### src/rtl/shift_add_multiplier.sv
// rtl/shift_add_multiplier.sv - sequential signed shift-add multiplier (sign-magnitude datapath)
// Optional feature: define MULT_EARLY_TERM_EN to finish as soon as the remaining multiplier bits are zero.
module shift_add_multiplier #(
  parameter int WIDTH = 8
) (
  input  logic                 clk,
  input  logic                 rst,
  input  logic                 clr,
  input  logic                 load_data,
  input  logic                 shift_en,
  input  logic [WIDTH-1:0]     multiplicand,
  input  logic [WIDTH-1:0]     multiplier,
  output logic [2*WIDTH-1:0]   product,
  output logic                 product_neg,
  output logic                 mult_done,
  output logic                 busy
);

  localparam int CW = $clog2(WIDTH + 1);

  typedef enum logic [1:0] {
    S_IDLE = 2'd0,
    S_RUN  = 2'd1,
    S_DONE = 2'd2
  } state_t;

  state_t               r_state;
  state_t               w_state_next;

  logic [2*WIDTH-1:0]   r_mcand;
  logic [2*WIDTH-1:0]   r_acc;
  logic [2*WIDTH-1:0]   r_product;
  logic [WIDTH-1:0]     r_mplier;
  logic [CW-1:0]        r_cnt;
  logic                 r_sign;
  logic                 r_product_neg;

  logic                 w_reset;
  logic [WIDTH-1:0]     w_a_mag;
  logic [WIDTH-1:0]     w_b_mag;
  logic [2*WIDTH-1:0]   w_acc_next;
  logic [WIDTH-1:0]     w_mplier_next;
  logic [CW-1:0]        w_cnt_next;
  logic                 w_last;
  logic                 w_step;
  logic [2*WIDTH-1:0]   w_result;

  assign w_reset = rst | clr;

  // Subtracting from zero in WIDTH bits maps the most-negative value onto 2^(WIDTH-1) unsigned.
  assign w_a_mag = multiplicand[WIDTH-1] ? ({WIDTH{1'b0}} - multiplicand) : multiplicand;
  assign w_b_mag = multiplier[WIDTH-1]   ? ({WIDTH{1'b0}} - multiplier)   : multiplier;

  assign w_step        = (r_state == S_RUN) && shift_en && !load_data;
  assign w_acc_next    = r_mplier[0] ? (r_acc + r_mcand) : r_acc;
  assign w_mplier_next = r_mplier >> 1;
  assign w_cnt_next    = r_cnt + CW'(1);

`ifdef MULT_EARLY_TERM_EN
  assign w_last = (w_cnt_next == CW'(WIDTH)) || (w_mplier_next == {WIDTH{1'b0}});
`else
  assign w_last = (w_cnt_next == CW'(WIDTH));
`endif

  assign w_result = r_sign ? ({(2*WIDTH){1'b0}} - w_acc_next) : w_acc_next;

  // State register.
  always_ff @(posedge clk) begin
    if (w_reset) begin
      r_state <= S_IDLE;
    end else begin
      r_state <= w_state_next;
    end
  end

  // Next-state and status outputs; a load restarts from any state.
  always_comb begin
    w_state_next = r_state;
    busy         = 1'b0;
    mult_done    = 1'b0;
    case (r_state)
      S_IDLE: begin
        if (load_data) w_state_next = S_RUN;
      end
      S_RUN: begin
        busy = 1'b1;
        if (load_data) begin
          w_state_next = S_RUN;
        end else if (shift_en && w_last) begin
          w_state_next = S_DONE;
        end
      end
      S_DONE: begin
        mult_done = 1'b1;
        if (load_data) w_state_next = S_RUN;
      end
      default: w_state_next = S_IDLE;
    endcase
  end

  // Datapath: operand capture on load, one shift-add per enabled RUN cycle, result on the last step.
  always_ff @(posedge clk) begin
    if (w_reset) begin
      r_mcand       <= '0;
      r_mplier      <= '0;
      r_acc         <= '0;
      r_cnt         <= '0;
      r_sign        <= 1'b0;
      r_product     <= '0;
      r_product_neg <= 1'b0;
    end else if (load_data) begin
      r_mcand  <= {{WIDTH{1'b0}}, w_a_mag};
      r_mplier <= w_b_mag;
      r_acc    <= '0;
      r_cnt    <= '0;
      r_sign   <= multiplicand[WIDTH-1] ^ multiplier[WIDTH-1];
    end else if (w_step) begin
      r_acc    <= w_acc_next;
      r_mcand  <= r_mcand << 1;
      r_mplier <= w_mplier_next;
      r_cnt    <= w_cnt_next;
      if (w_last) begin
        r_product     <= w_result;
        r_product_neg <= r_sign && (w_acc_next != {(2*WIDTH){1'b0}});
      end
    end
  end

  assign product     = r_product;
  assign product_neg = r_product_neg;

endmodule

### config.mk
export PLATFORM = ihp-sg13g2
export DESIGN_NAME = shift_add_multiplier
export DESIGN_NICKNAME = d
export VERILOG_FILES = /design/src/rtl/shift_add_multiplier.sv
export SDC_FILE = /design/constraint.sdc
export NUM_CORES = 1
export LEC_CHECK = 0
export ABC_CLOCK_PERIOD_IN_PS = 2600
export BUFFER_PORTS_ARGS = -buffer_cell sg13g2_buf_2
export CAP_MARGIN = 20
export CORE_UTILIZATION = 55
export CTS_CLUSTER_DIAMETER = 200
export CTS_CLUSTER_SIZE = 8
export DETAILED_ROUTE_END_ITERATION = 16
export GPL_TIMING_DRIVEN = 0
export PLACE_DENSITY = 0.75
export SLEW_MARGIN = 10
export SYNTH_ARGS = -nofsm -noshare
export SYNTH_HDL_FRONTEND = slang
export SYNTH_SLANG_ARGS = --single-unit
### constraint.sdc
create_clock -name clk -period 2.6 [get_ports clk]
set_input_delay 0.13 -clock clk [delete_from_list [all_inputs] [get_ports clk]]
set_output_delay 0.13 -clock clk [all_outputs]
set_load 0.05 [all_outputs]
## Word level (Yosys, flattened, before mapping)

Index checks and enable logic that the tools add are counted.
Widths: inputs -> output; s select.

- Muxes and demuxes: 14
- Reductions and logical operators: 12
- Equal/unequal tests: 5
- Bitwise gates (word level): 3
- Add/sub/neg operators: 5

Operators with widths:

| operator | number |
|---|---|
| $mux 8 | 6 |
| $mux 16 | 2 |
| $add 16x16->16 | 1 |
| $reduce_bool 16->1 | 1 |
| $sub 1x16->16 const A | 1 |
| $sub 1x8->8 const A | 2 |
| $mux 2 | 3 |
| $add 4x1->4 const B | 1 |
| $eq 4x4->1 const B | 1 |
| $logic_and 1x1->1 | 4 |
| $pmux 2 s2 | 1 |
| $reduce_or 2->1 | 2 |
| $ne 3x2->1 const B | 1 |
| $reduce_and 3->1 | 1 |
| $eq 2x1->1 const B | 1 |
| $eq 2x2->1 const B | 1 |
| $logic_not 2->1 | 1 |
| $mux 1 | 2 |
| $ne 2x1->1 const B | 1 |
| $reduce_and 2->1 | 1 |
| $reduce_bool 2->1 | 1 |
| $logic_not 1->1 | 1 |
| $not 1->1 | 1 |
| $or 1x1->1 | 1 |
| $xor 1x1->1 | 1 |

- Register bits: 64
- Word-level logic and storage cells: 48
- Input bits: 21

## Depth between registers and ports, before layout

Gate-level depths: netlist (run 1).

- Word-level depth: 6
- Depth in mapped cells: 16
- Depth with buffers taken out: 12

## Worst setup path before layout (run 1)

Ideal clock, no wire load.

- Path type: register to register
- From: reg r_acc[0]
- To: reg r_product[14], in the netlist product[14]
- Clock period less this slack: 2096 ps
- Data arrival time: 1975 ps
- Data required time: 2480 ps
- Stages on the path, launching flop included: 16
- Slack: 504 ps
- Cells stage by stage: dfrbpq_1 buf_16 a22oi_1 or4_1 nand3b_1 buf_4 a21o_1 nand3_1 xnor2_1 nor3_1 nand4_1 buf_4 nor4_2 a21oi_1 mux2_1 nand2_2

- Longest elaborated chain between the ends: 4

Ends and longest elaborated chain:

| item | RTL line | source |
|---|---|---|
| start: declaration | 31 | `logic [2*WIDTH-1:0] r_acc;` |
| start signal: assignment | 118 | `r_acc <= w_acc_next;` |
| $add 16x16->16 | 55 | `assign w_acc_next = r_mplier[0] ? (r_acc + r_mcand) : r_acc;` |
| $mux 16 * | 55 |  |
| $sub 1x16->16 | 65 | `assign w_result = r_sign ? ({(2*WIDTH){1'b0}} - w_acc_next) : w_acc_next;` |
| $mux 16 * | 65 |  |
| end signal: assignment | 123 | `r_product <= w_result;` |
| end: declaration | 32 | `logic [2*WIDTH-1:0] r_product;` |

Every way passes the cells marked *; elsewhere a longest branch is shown, timed or not.
A chain may end at the register's enable or synchronous reset.

## Final worst setup path (run 1)

- From: reg r_mcand[1]
- To: reg r_product[15], in the netlist product[15]

- Longest elaborated chain between the ends: 4

Ends and longest elaborated chain:

| item | RTL line | source |
|---|---|---|
| start: declaration | 30 | `logic [2*WIDTH-1:0] r_mcand;` |
| start signal: assignment | 112 | `r_mcand <= {{WIDTH{1'b0}}, w_a_mag};` |
| start signal: assignment | 119 | `r_mcand <= r_mcand << 1;` |
| $add 16x16->16 * | 55 |  |
| $mux 16 * | 55 |  |
| $sub 1x16->16 | 65 |  |
| $mux 16 * | 65 |  |

Marked as above.

==> run summary, run 1 <==
Final setup viols -> 0
Most frequent cell after synthesis -> nor2_1
Fmax -> 0.402 GHz
Count of final max-slew check failures -> 0
Gr usage total -> 9.95%
Ports -> 40
Max capacitance violation total -> 0
Ant diodes -> 0
Initial DRC Count -> 319
H-tree level count -> 4
Critical path's largest stage delay -> 230 ps
Final instance area -> 10,600 µm²
CTS Root Cell -> buf_4
R2R setup slack -> 110 ps
Internal power -> 1.86 mW
Mapped Cells -> 652
Relative slew slack -> 81.4%
Pwr Density -> 211 nW/µm²
CP max FO -> 8
IR drop worst, VDD -> 2720 µV
Tap cell instance count -> 0
Crit Path Class -> flop to flop
Worst Tran Pin Value -> 465 ps
Largest delay share family, worst path -> buffers and inverters
Total congestion overflow -> 0
Max Root-Sink Buffers -> 2
Antenna violations before repair -> 0
Vias in the first global route -> 4,846
Port Buffers -> 37
Switching Fraction -> 16.9%
Hold buffers post-CTS -> 0
Primary FF master, synth -> dfrbpq_1
Number of fill cells -> 792
Final hold violation count -> 0
Post-synth top area share -> 35.5%
Core region area -> 15,700 µm²
Seq pwr share -> 60.4%
Clock Skews -> 5.10 ps
Num rows -> 33
CTS buffer count -> 17
Clk slew on worst S/H paths -> 30 ps
Die W -> 162 µm
Leading cell types by count after synthesis -> 97 x nor2_1, 75 x nand2_1, 64 x a21oi_1, 64 x dfrbpq_1, 50 x xnor2_1
Crit path cell chain -> buf_8, buf_4, nor2_2, or4_1, nand3b_1, buf_4, buf_8, a221oi_1, o21ai_1, buf_2, buf_2, a221oi_1, or3_1, buf_1, a21oi_1, a221oi_1, buf_2, nand2_1, mux2_1, nand2_2
Clk network pwr share -> 33.9%
Clock sink count -> 64
Cell Area, Synth -> 8840 µm²
Post-layout util -> 67.2%
Register Area -> 3140 µm²
Pins over their fanout limit -> 1
DRT Wirelength -> 19,000 µm
Crit path capture type -> flop
Min-delay worst type -> primary input to flop
Critical path data arrival time -> 2710 ps
Placed cell areas -> 9910 µm²
Fin crit share -> 95.7%
Chip Height -> 162 µm
Share of cells above drive strength 1 -> 11.1%
Final net count -> 858
Sw Pwr -> 0.377 mW
Area Overhead vs Synth -> 19.6%
Ranking of synthesized cells by area -> dfrbpq_1 35%, xnor2_1 8.2%, nor2_1 8.0%, a21oi_1 6.6%, nand2_1 6.2%
Status -> finished with violations
Via count -> 5,040
Post-DP HPWL -> 14,600 µm
Die area -> 26,200 µm²
Static leakage -> 379 nW
GP Congestion -> 0.519
Antenna-violating nets left -> 0
Minimum clock period -> 2490 ps
Crit start category -> flop
Area of the multi-input gates -> 5110 µm²
Seq/Total Area, Yosys -> 35.5%
Yosys warns -> 1
Largest net degree at the start of global routing -> 17
CTS tree -> built
Post-synth top area cell -> dfrbpq_1
Synth unique cells -> 35
Mean Syn Cell Area -> 13.6 µm²
WP data required -> 2820 ps
Starting Density -> 56.1%
Vias per cell -> 6.04
Later-pin clock latency in the skew report -> 340 ps
Global-route wire length before repair -> 30,000 µm
Yosys reg bits -> 64
DRC viols -> 0
Failing checks -> max-fanout violations
Drt pass-1 iters -> 5
Logic pwr share -> 5.8%
Slowest CP cell -> a221oi_1
Buffers plus inverters on the worst setup path -> 8
Wirelength per Cell -> 22.7 µm
## layout make-up
cell class,instances,share of cell area (%)
Multi-Input combinational cell,516,48.3
Sequential cell,64,29.7
Timing Repair Buffer,104,8.59
Buffer,52,4.44
Tie cell,64,4.39
Clock buffer,17,3.71
Inverter,18,0.926
## cell families after synthesis
family	count (synthesis)	share of synthesized area [%]
other	1	0.0821
multiplexers	8	1.64
buffers and inverters	71	6.94
flip-flops	64	35.5
AND/OR/NAND/NOR	314	30.4
XOR/XNOR	66	10.8
AO/OA/AOI/OAI	128	14.6
## registers in the layout (all words and copies together), names as in the netlist
name         count
r_cnt            4
r_mplier         8
product         16
r_acc           16
r_mcand         16
r_sign           1
r_state          2
product_neg      1
## power groups by stage
stage	combinational (mW)	clock, mW	sequential (mW)
floorplan	0.0793	0	1.36
global placement	0.110	0	1.36
detailed placement	0.121	0	1.36
CTS	0.123	0.776	1.35
global route	0.144	0.816	1.35
finish	0.129	0.756	1.35
## per-stage QoR
stage          power (mW)  hold WS, ps  instances  TNS [ps]  worst slack, ps
2_1_floorplan        1.44          266        715         0              504
3_5_place_dp         1.48          287        790      -654             -178
5_1_grt              2.31         12.4        835      -141            -85.3
3_3_place_gp         1.47          282        752         0              164
6_report             2.23         25.4        835         0              113
4_1_cts              2.25         7.49        814         0             11.0
## cell usage in the layout, fill, tap and decap left out, drive strengths merged, types with 16 or more instances in the layout
cell    Yosys  routed
a22oi      17      17
buf        53     173
a21oi      64      64
tiehi       1      64
nand3      29      29
nor2       98      98
nand2b     20      20
xnor2      50      50
xor2       16      16
o21ai      26      26
inv        18      18
nor2b      17      17
nand2      78      78
dfrbpq     64      64
## path summary, 6_finish.rpt
kind                   start     endpoint  cells past startpoint
max               r_mcand[1]  product[15]                     20
max reg2reg       r_mcand[1]  product[15]                     20
min          multiplicand[0]   r_mcand[0]                      3
min reg2reg      product[14]  product[14]                      2
## worst min-delay path, cell delays in order
cell	delay [ps]
buf_2	70
a22oi_1	90
nor2_1	40
## per-layer routing
| layer | part of all wire, % | vias to the layer above | global-route usage (%) | routed length, µm |
|---|---|---|---|---|
| Metal1 | - | 2551 | - | - |
| Metal2 | 51 | 2274 | 25.7 | 9660 |
| Metal3 | 42 | 212 | 15.2 | 8060 |
| Metal4 | 6.4 | 3 | 0.191 | 1220 |
| Metal5 | 0.17 | - | 0 | 32 |
## timing repair
action / CTS / global route
cloned: 0 / 0
endpoints found under the setup margin: 7 / 10
hold endpoints to repair: 0 / 0
resized for setup: 4 / 16
setup buffers: 7 / 22
pin swaps: 7 / 21
No activity file was read; power rests on OpenSTA's default activity.
==> run 2: changes to the inputs <==
--- a/config.mk
+++ b/config.mk
@@ -8,11 +8,13 @@
 export ABC_CLOCK_PERIOD_IN_PS = 2600
 export BUFFER_PORTS_ARGS = -buffer_cell sg13g2_buf_2
 export CAP_MARGIN = 20
+export CORE_MARGIN = 24
 export CORE_UTILIZATION = 55
 export CTS_CLUSTER_DIAMETER = 200
 export CTS_CLUSTER_SIZE = 8
 export DETAILED_ROUTE_END_ITERATION = 16
 export GPL_TIMING_DRIVEN = 0
+export HOLD_SLACK_MARGIN = 0.08
 export PLACE_DENSITY = 0.75
 export SLEW_MARGIN = 10
 export SYNTH_ARGS = -nofsm -noshare
==> run 2 against run 1 <==
  * The flow still finishes with violations (max-fanout violations)
  * Sequential power barely moved
  * Register-to-register slack barely moved
  * Critical path depth shrank 2
  * Fmax is 0.20% higher
  * First-iteration DRC count rose by 13%
  * Sequential share of layout area fell by 0.76 points
  * Via count is 1.7% higher
  * Critical path type unchanged
  * Critical endpoint is now product[14]
  * Largest cell class unchanged
  * Highest routed layer unchanged
==> run summary, run 2 (synthesized netlist as in run 1, its figures left out) <==
Status -> finished with violations (unchanged)
Failing checks -> max-fanout violations (unchanged)
Most frequent cells in the layout -> 98 x buf_1, 95 x nor2_1, 75 x nand2_1, 64 x tiehi (was 96 x nor2_1, 91 x buf_1, 75 x nand2_1, 64 x tiehi, 63 x dfrbpq_1)
Antenna-violating nets left -> 0 (unchanged)
Area of the multi-input gates -> 5110 µm² (about the same)
Die area -> 30,500 µm² (was 26,200 µm²)
Final hold violation count -> 0 (unchanged)
Final net count -> 876 (was 858)
Number of fill cells -> 779 (was 792)
Chip Height -> 175 µm (was 162 µm)
Share of cells above drive strength 1 -> 10.9% (was 11.1%)
Final Instance Count excl. Fillers -> 853 (was 835)
Max Root-Sink Buffers -> 2 (unchanged)
Most used routing layer -> Metal2 (unchanged)
Crit Path Class -> flop to flop (unchanged)
Register Area -> 3140 µm² (about the same)
Switching Fraction -> 16.7% (was 16.9%)
Max capacitance violation total -> 0 (unchanged)
Die W -> 175 µm (was 162 µm)
Core region area -> 15,300 µm² (was 15,700 µm²)
GR Util Metal2 -> 23.3% (was 25.7%)
Sw Pwr -> 0.374 mW (was 0.377 mW)
Num rows -> 32 (was 33)
DRC viols -> 0 (unchanged)
Initial DRC Count -> 362 (was 319)
Slowest CP cell -> dfrbpq_2 (was a221oi_1)
CTS buffer count -> 17 (unchanged)
Buffers plus inverters on the worst setup path -> 6 (was 8)
RSZ-0062 raised after global routing -> true
Clock Skews -> 3.46 ps (was 5.10 ps)
CTS Root Cell -> buf_4 (unchanged)
Worst Tran Pin Value -> 465 ps (about the same)
Metal4 usage -> 0.0869% (was 0.191%)
Relative slew slack -> 81.5% (was 81.4%)
Total congestion overflow -> 0 (unchanged)
Fin crit share -> 95.5% (was 95.7%)
Ports -> 40 (unchanged)
CP max FO -> 8 (unchanged)
Largest delay share family, worst path -> simple AND/OR/NAND/NOR gates (was buffers and inverters)
Final instance area -> 10,900 µm² (was 10,600 µm²)
Vias per cell -> 6.01 (was 6.04)
Area Overhead vs Synth -> 22.8% (was 19.6%)
DRT Wirelength -> 19,800 µm (was 19,000 µm)
Critical path's largest stage delay -> 220 ps (was 230 ps)
Clk slew on worst S/H paths -> 30 ps (about the same)
Post-DP HPWL -> 15,200 µm (was 14,600 µm)
Internal power -> 1.87 mW (was 1.86 mW)
IR drop worst, VDD -> 5680 µV (was 2720 µV)
Clock sink count -> 64 (unchanged)
Starting Density -> 57.7% (was 56.1%)
GP Congestion -> 0.515 (was 0.519)
Seq pwr share -> 60.2% (was 60.4%)
Min-delay worst type -> primary input to flop (unchanged)
Pins over their fanout limit -> 1 (unchanged)
Count of final max-slew check failures -> 0 (unchanged)
Cells after DPL -> 790 (unchanged)
Tap cell instance count -> 0 (unchanged)
Static leakage -> 330 nW (was 379 nW)
CTS tree -> built (unchanged)
Critical path data arrival time -> 2700 ps (was 2710 ps)
Worst Slack Setup Final -> 118 ps (was 113 ps)
Port Buffers -> 37 (unchanged)
Crit start category -> flop (unchanged)
Later-pin clock latency in the skew report -> 330 ps (was 340 ps)
Metal3 GRT Util -> 13.1% (was 15.2%)
Antenna violations before repair -> 0 (unchanged)
Gr usage total -> 8.82% (was 9.95%)
Largest net degree at the start of global routing -> 17 (unchanged)
Drt pass-1 iters -> 4 (was 5)
Final Total Pwr -> 2.24 mW (was 2.23 mW)
Crit path capture type -> flop (unchanged)
Ant diodes -> 0 (unchanged)
H-tree level count -> 4 (unchanged)
Commonest non-fill, non-tap cell in the layout -> buf_1 (was nor2_1)
Pwr Density -> 206 nW/µm² (was 211 nW/µm²)
Global-route wire length before repair -> 31,700 µm (was 30,000 µm)
Minimum clock period -> 2480 ps (was 2490 ps)
DP Worst Slack -> -206 ps (was -178 ps)
Crit path cell chain -> buf_16, a22oi_1, buf_1, or4_1, nand3b_1, buf_4, buf_8, buf_1, nand3_1, nand3_1, xnor2_1, nor3_2, nand4_1, buf_4, nor4_2, a21oi_1, mux2_1, nand2_2 (was buf_8, buf_4, nor2_2, or4_1, nand3b_1, buf_4, buf_8, a221oi_1, o21ai_1, buf_2, buf_2, a221oi_1, or3_1, buf_1, a21oi_1, a221oi_1, buf_2, nand2_1, mux2_1, nand2_2)
Via count -> 5,126 (was 5,040)
Placed cell areas -> 9910 µm² (unchanged)
Final setup viols -> 0 (unchanged)
Fmax -> 0.403 GHz (was 0.402 GHz)
Clk network pwr share -> 33.4% (was 33.9%)
Logic pwr share -> 6.3% (was 5.8%)
Vias in the first global route -> 4,933 (was 4,846)
Wirelength per Cell -> 23.2 µm (was 22.7 µm)
WP data required -> 2810 ps (was 2820 ps)
==> run 2: worst min-delay path: stages <==
cell	delay, ps
buf_2	60
buf_1	90
a21oi_1	40
a21oi_1	50
nor2_1	30
==> run 2: worst paths after layout <==
kind / startpoint / to / slack [ps] / cells after the start
max: r_mcand[0] / product[14] / 120 / 18
min: load_data / r_mcand[2] / 110 / 5
max reg2reg: r_mcand[0] / product[14] / 120 / 18
min reg2reg: product[12] / product[12] / 290 / 2
==> run 2: final cells by class <==
type | instances | share of cell area, %
inverters | 18 | 0.902
plain buffers | 51 | 4.13
multi-input cells | 516 | 47.1
flip-flops and latches | 64 | 28.9
clock buffers | 17 | 3.61
tie cells | 64 | 4.28
repair buffers | 123 | 11.1
==> run 2: power groups by stage <==
stage / sequential, mW / clock, mW / combinational, mW
2_1_floorplan: 1.36 / 0 / 0.0793
3_3_place_gp: 1.36 / 0 / 0.111
3_5_place_dp: 1.36 / 0 / 0.122
4_1_cts: 1.35 / 0.760 / 0.135
5_1_grt: 1.35 / 0.806 / 0.157
6_report: 1.35 / 0.749 / 0.142
==> run 2: timing repair <==
item | in CTS | in global routing
hold endpoints to repair | 15 | 0
hold buffers | 15 | 0
resized for setup | 7 | 19
endpoints found under the setup margin | 8 | 11
setup buffers | 10 | 24
pin swaps | 5 | 20
==> run 2: through the flow <==
| step | utilization, % | setup TNS, ps | hold slack [ps] |
|---|---|---|---|
| detailed placement | 64.6 | -819 | 281 |
| CTS | 69.4 | 0 | 96.9 |
| floorplan | - | 0 | 266 |
| global route | 70.8 | -112 | 112 |
| finish | 70.8 | 0 | 114 |
| global placement | 62.8 | 0 | 275 |
==> run 2: layer usage <==
metal | wire, µm | vias up
Metal4 | 1080 | 2
Metal5 | 6 | -
Metal1 | - | 2591
Metal3 | 8170 | 218
Metal2 | 10600 | 2315
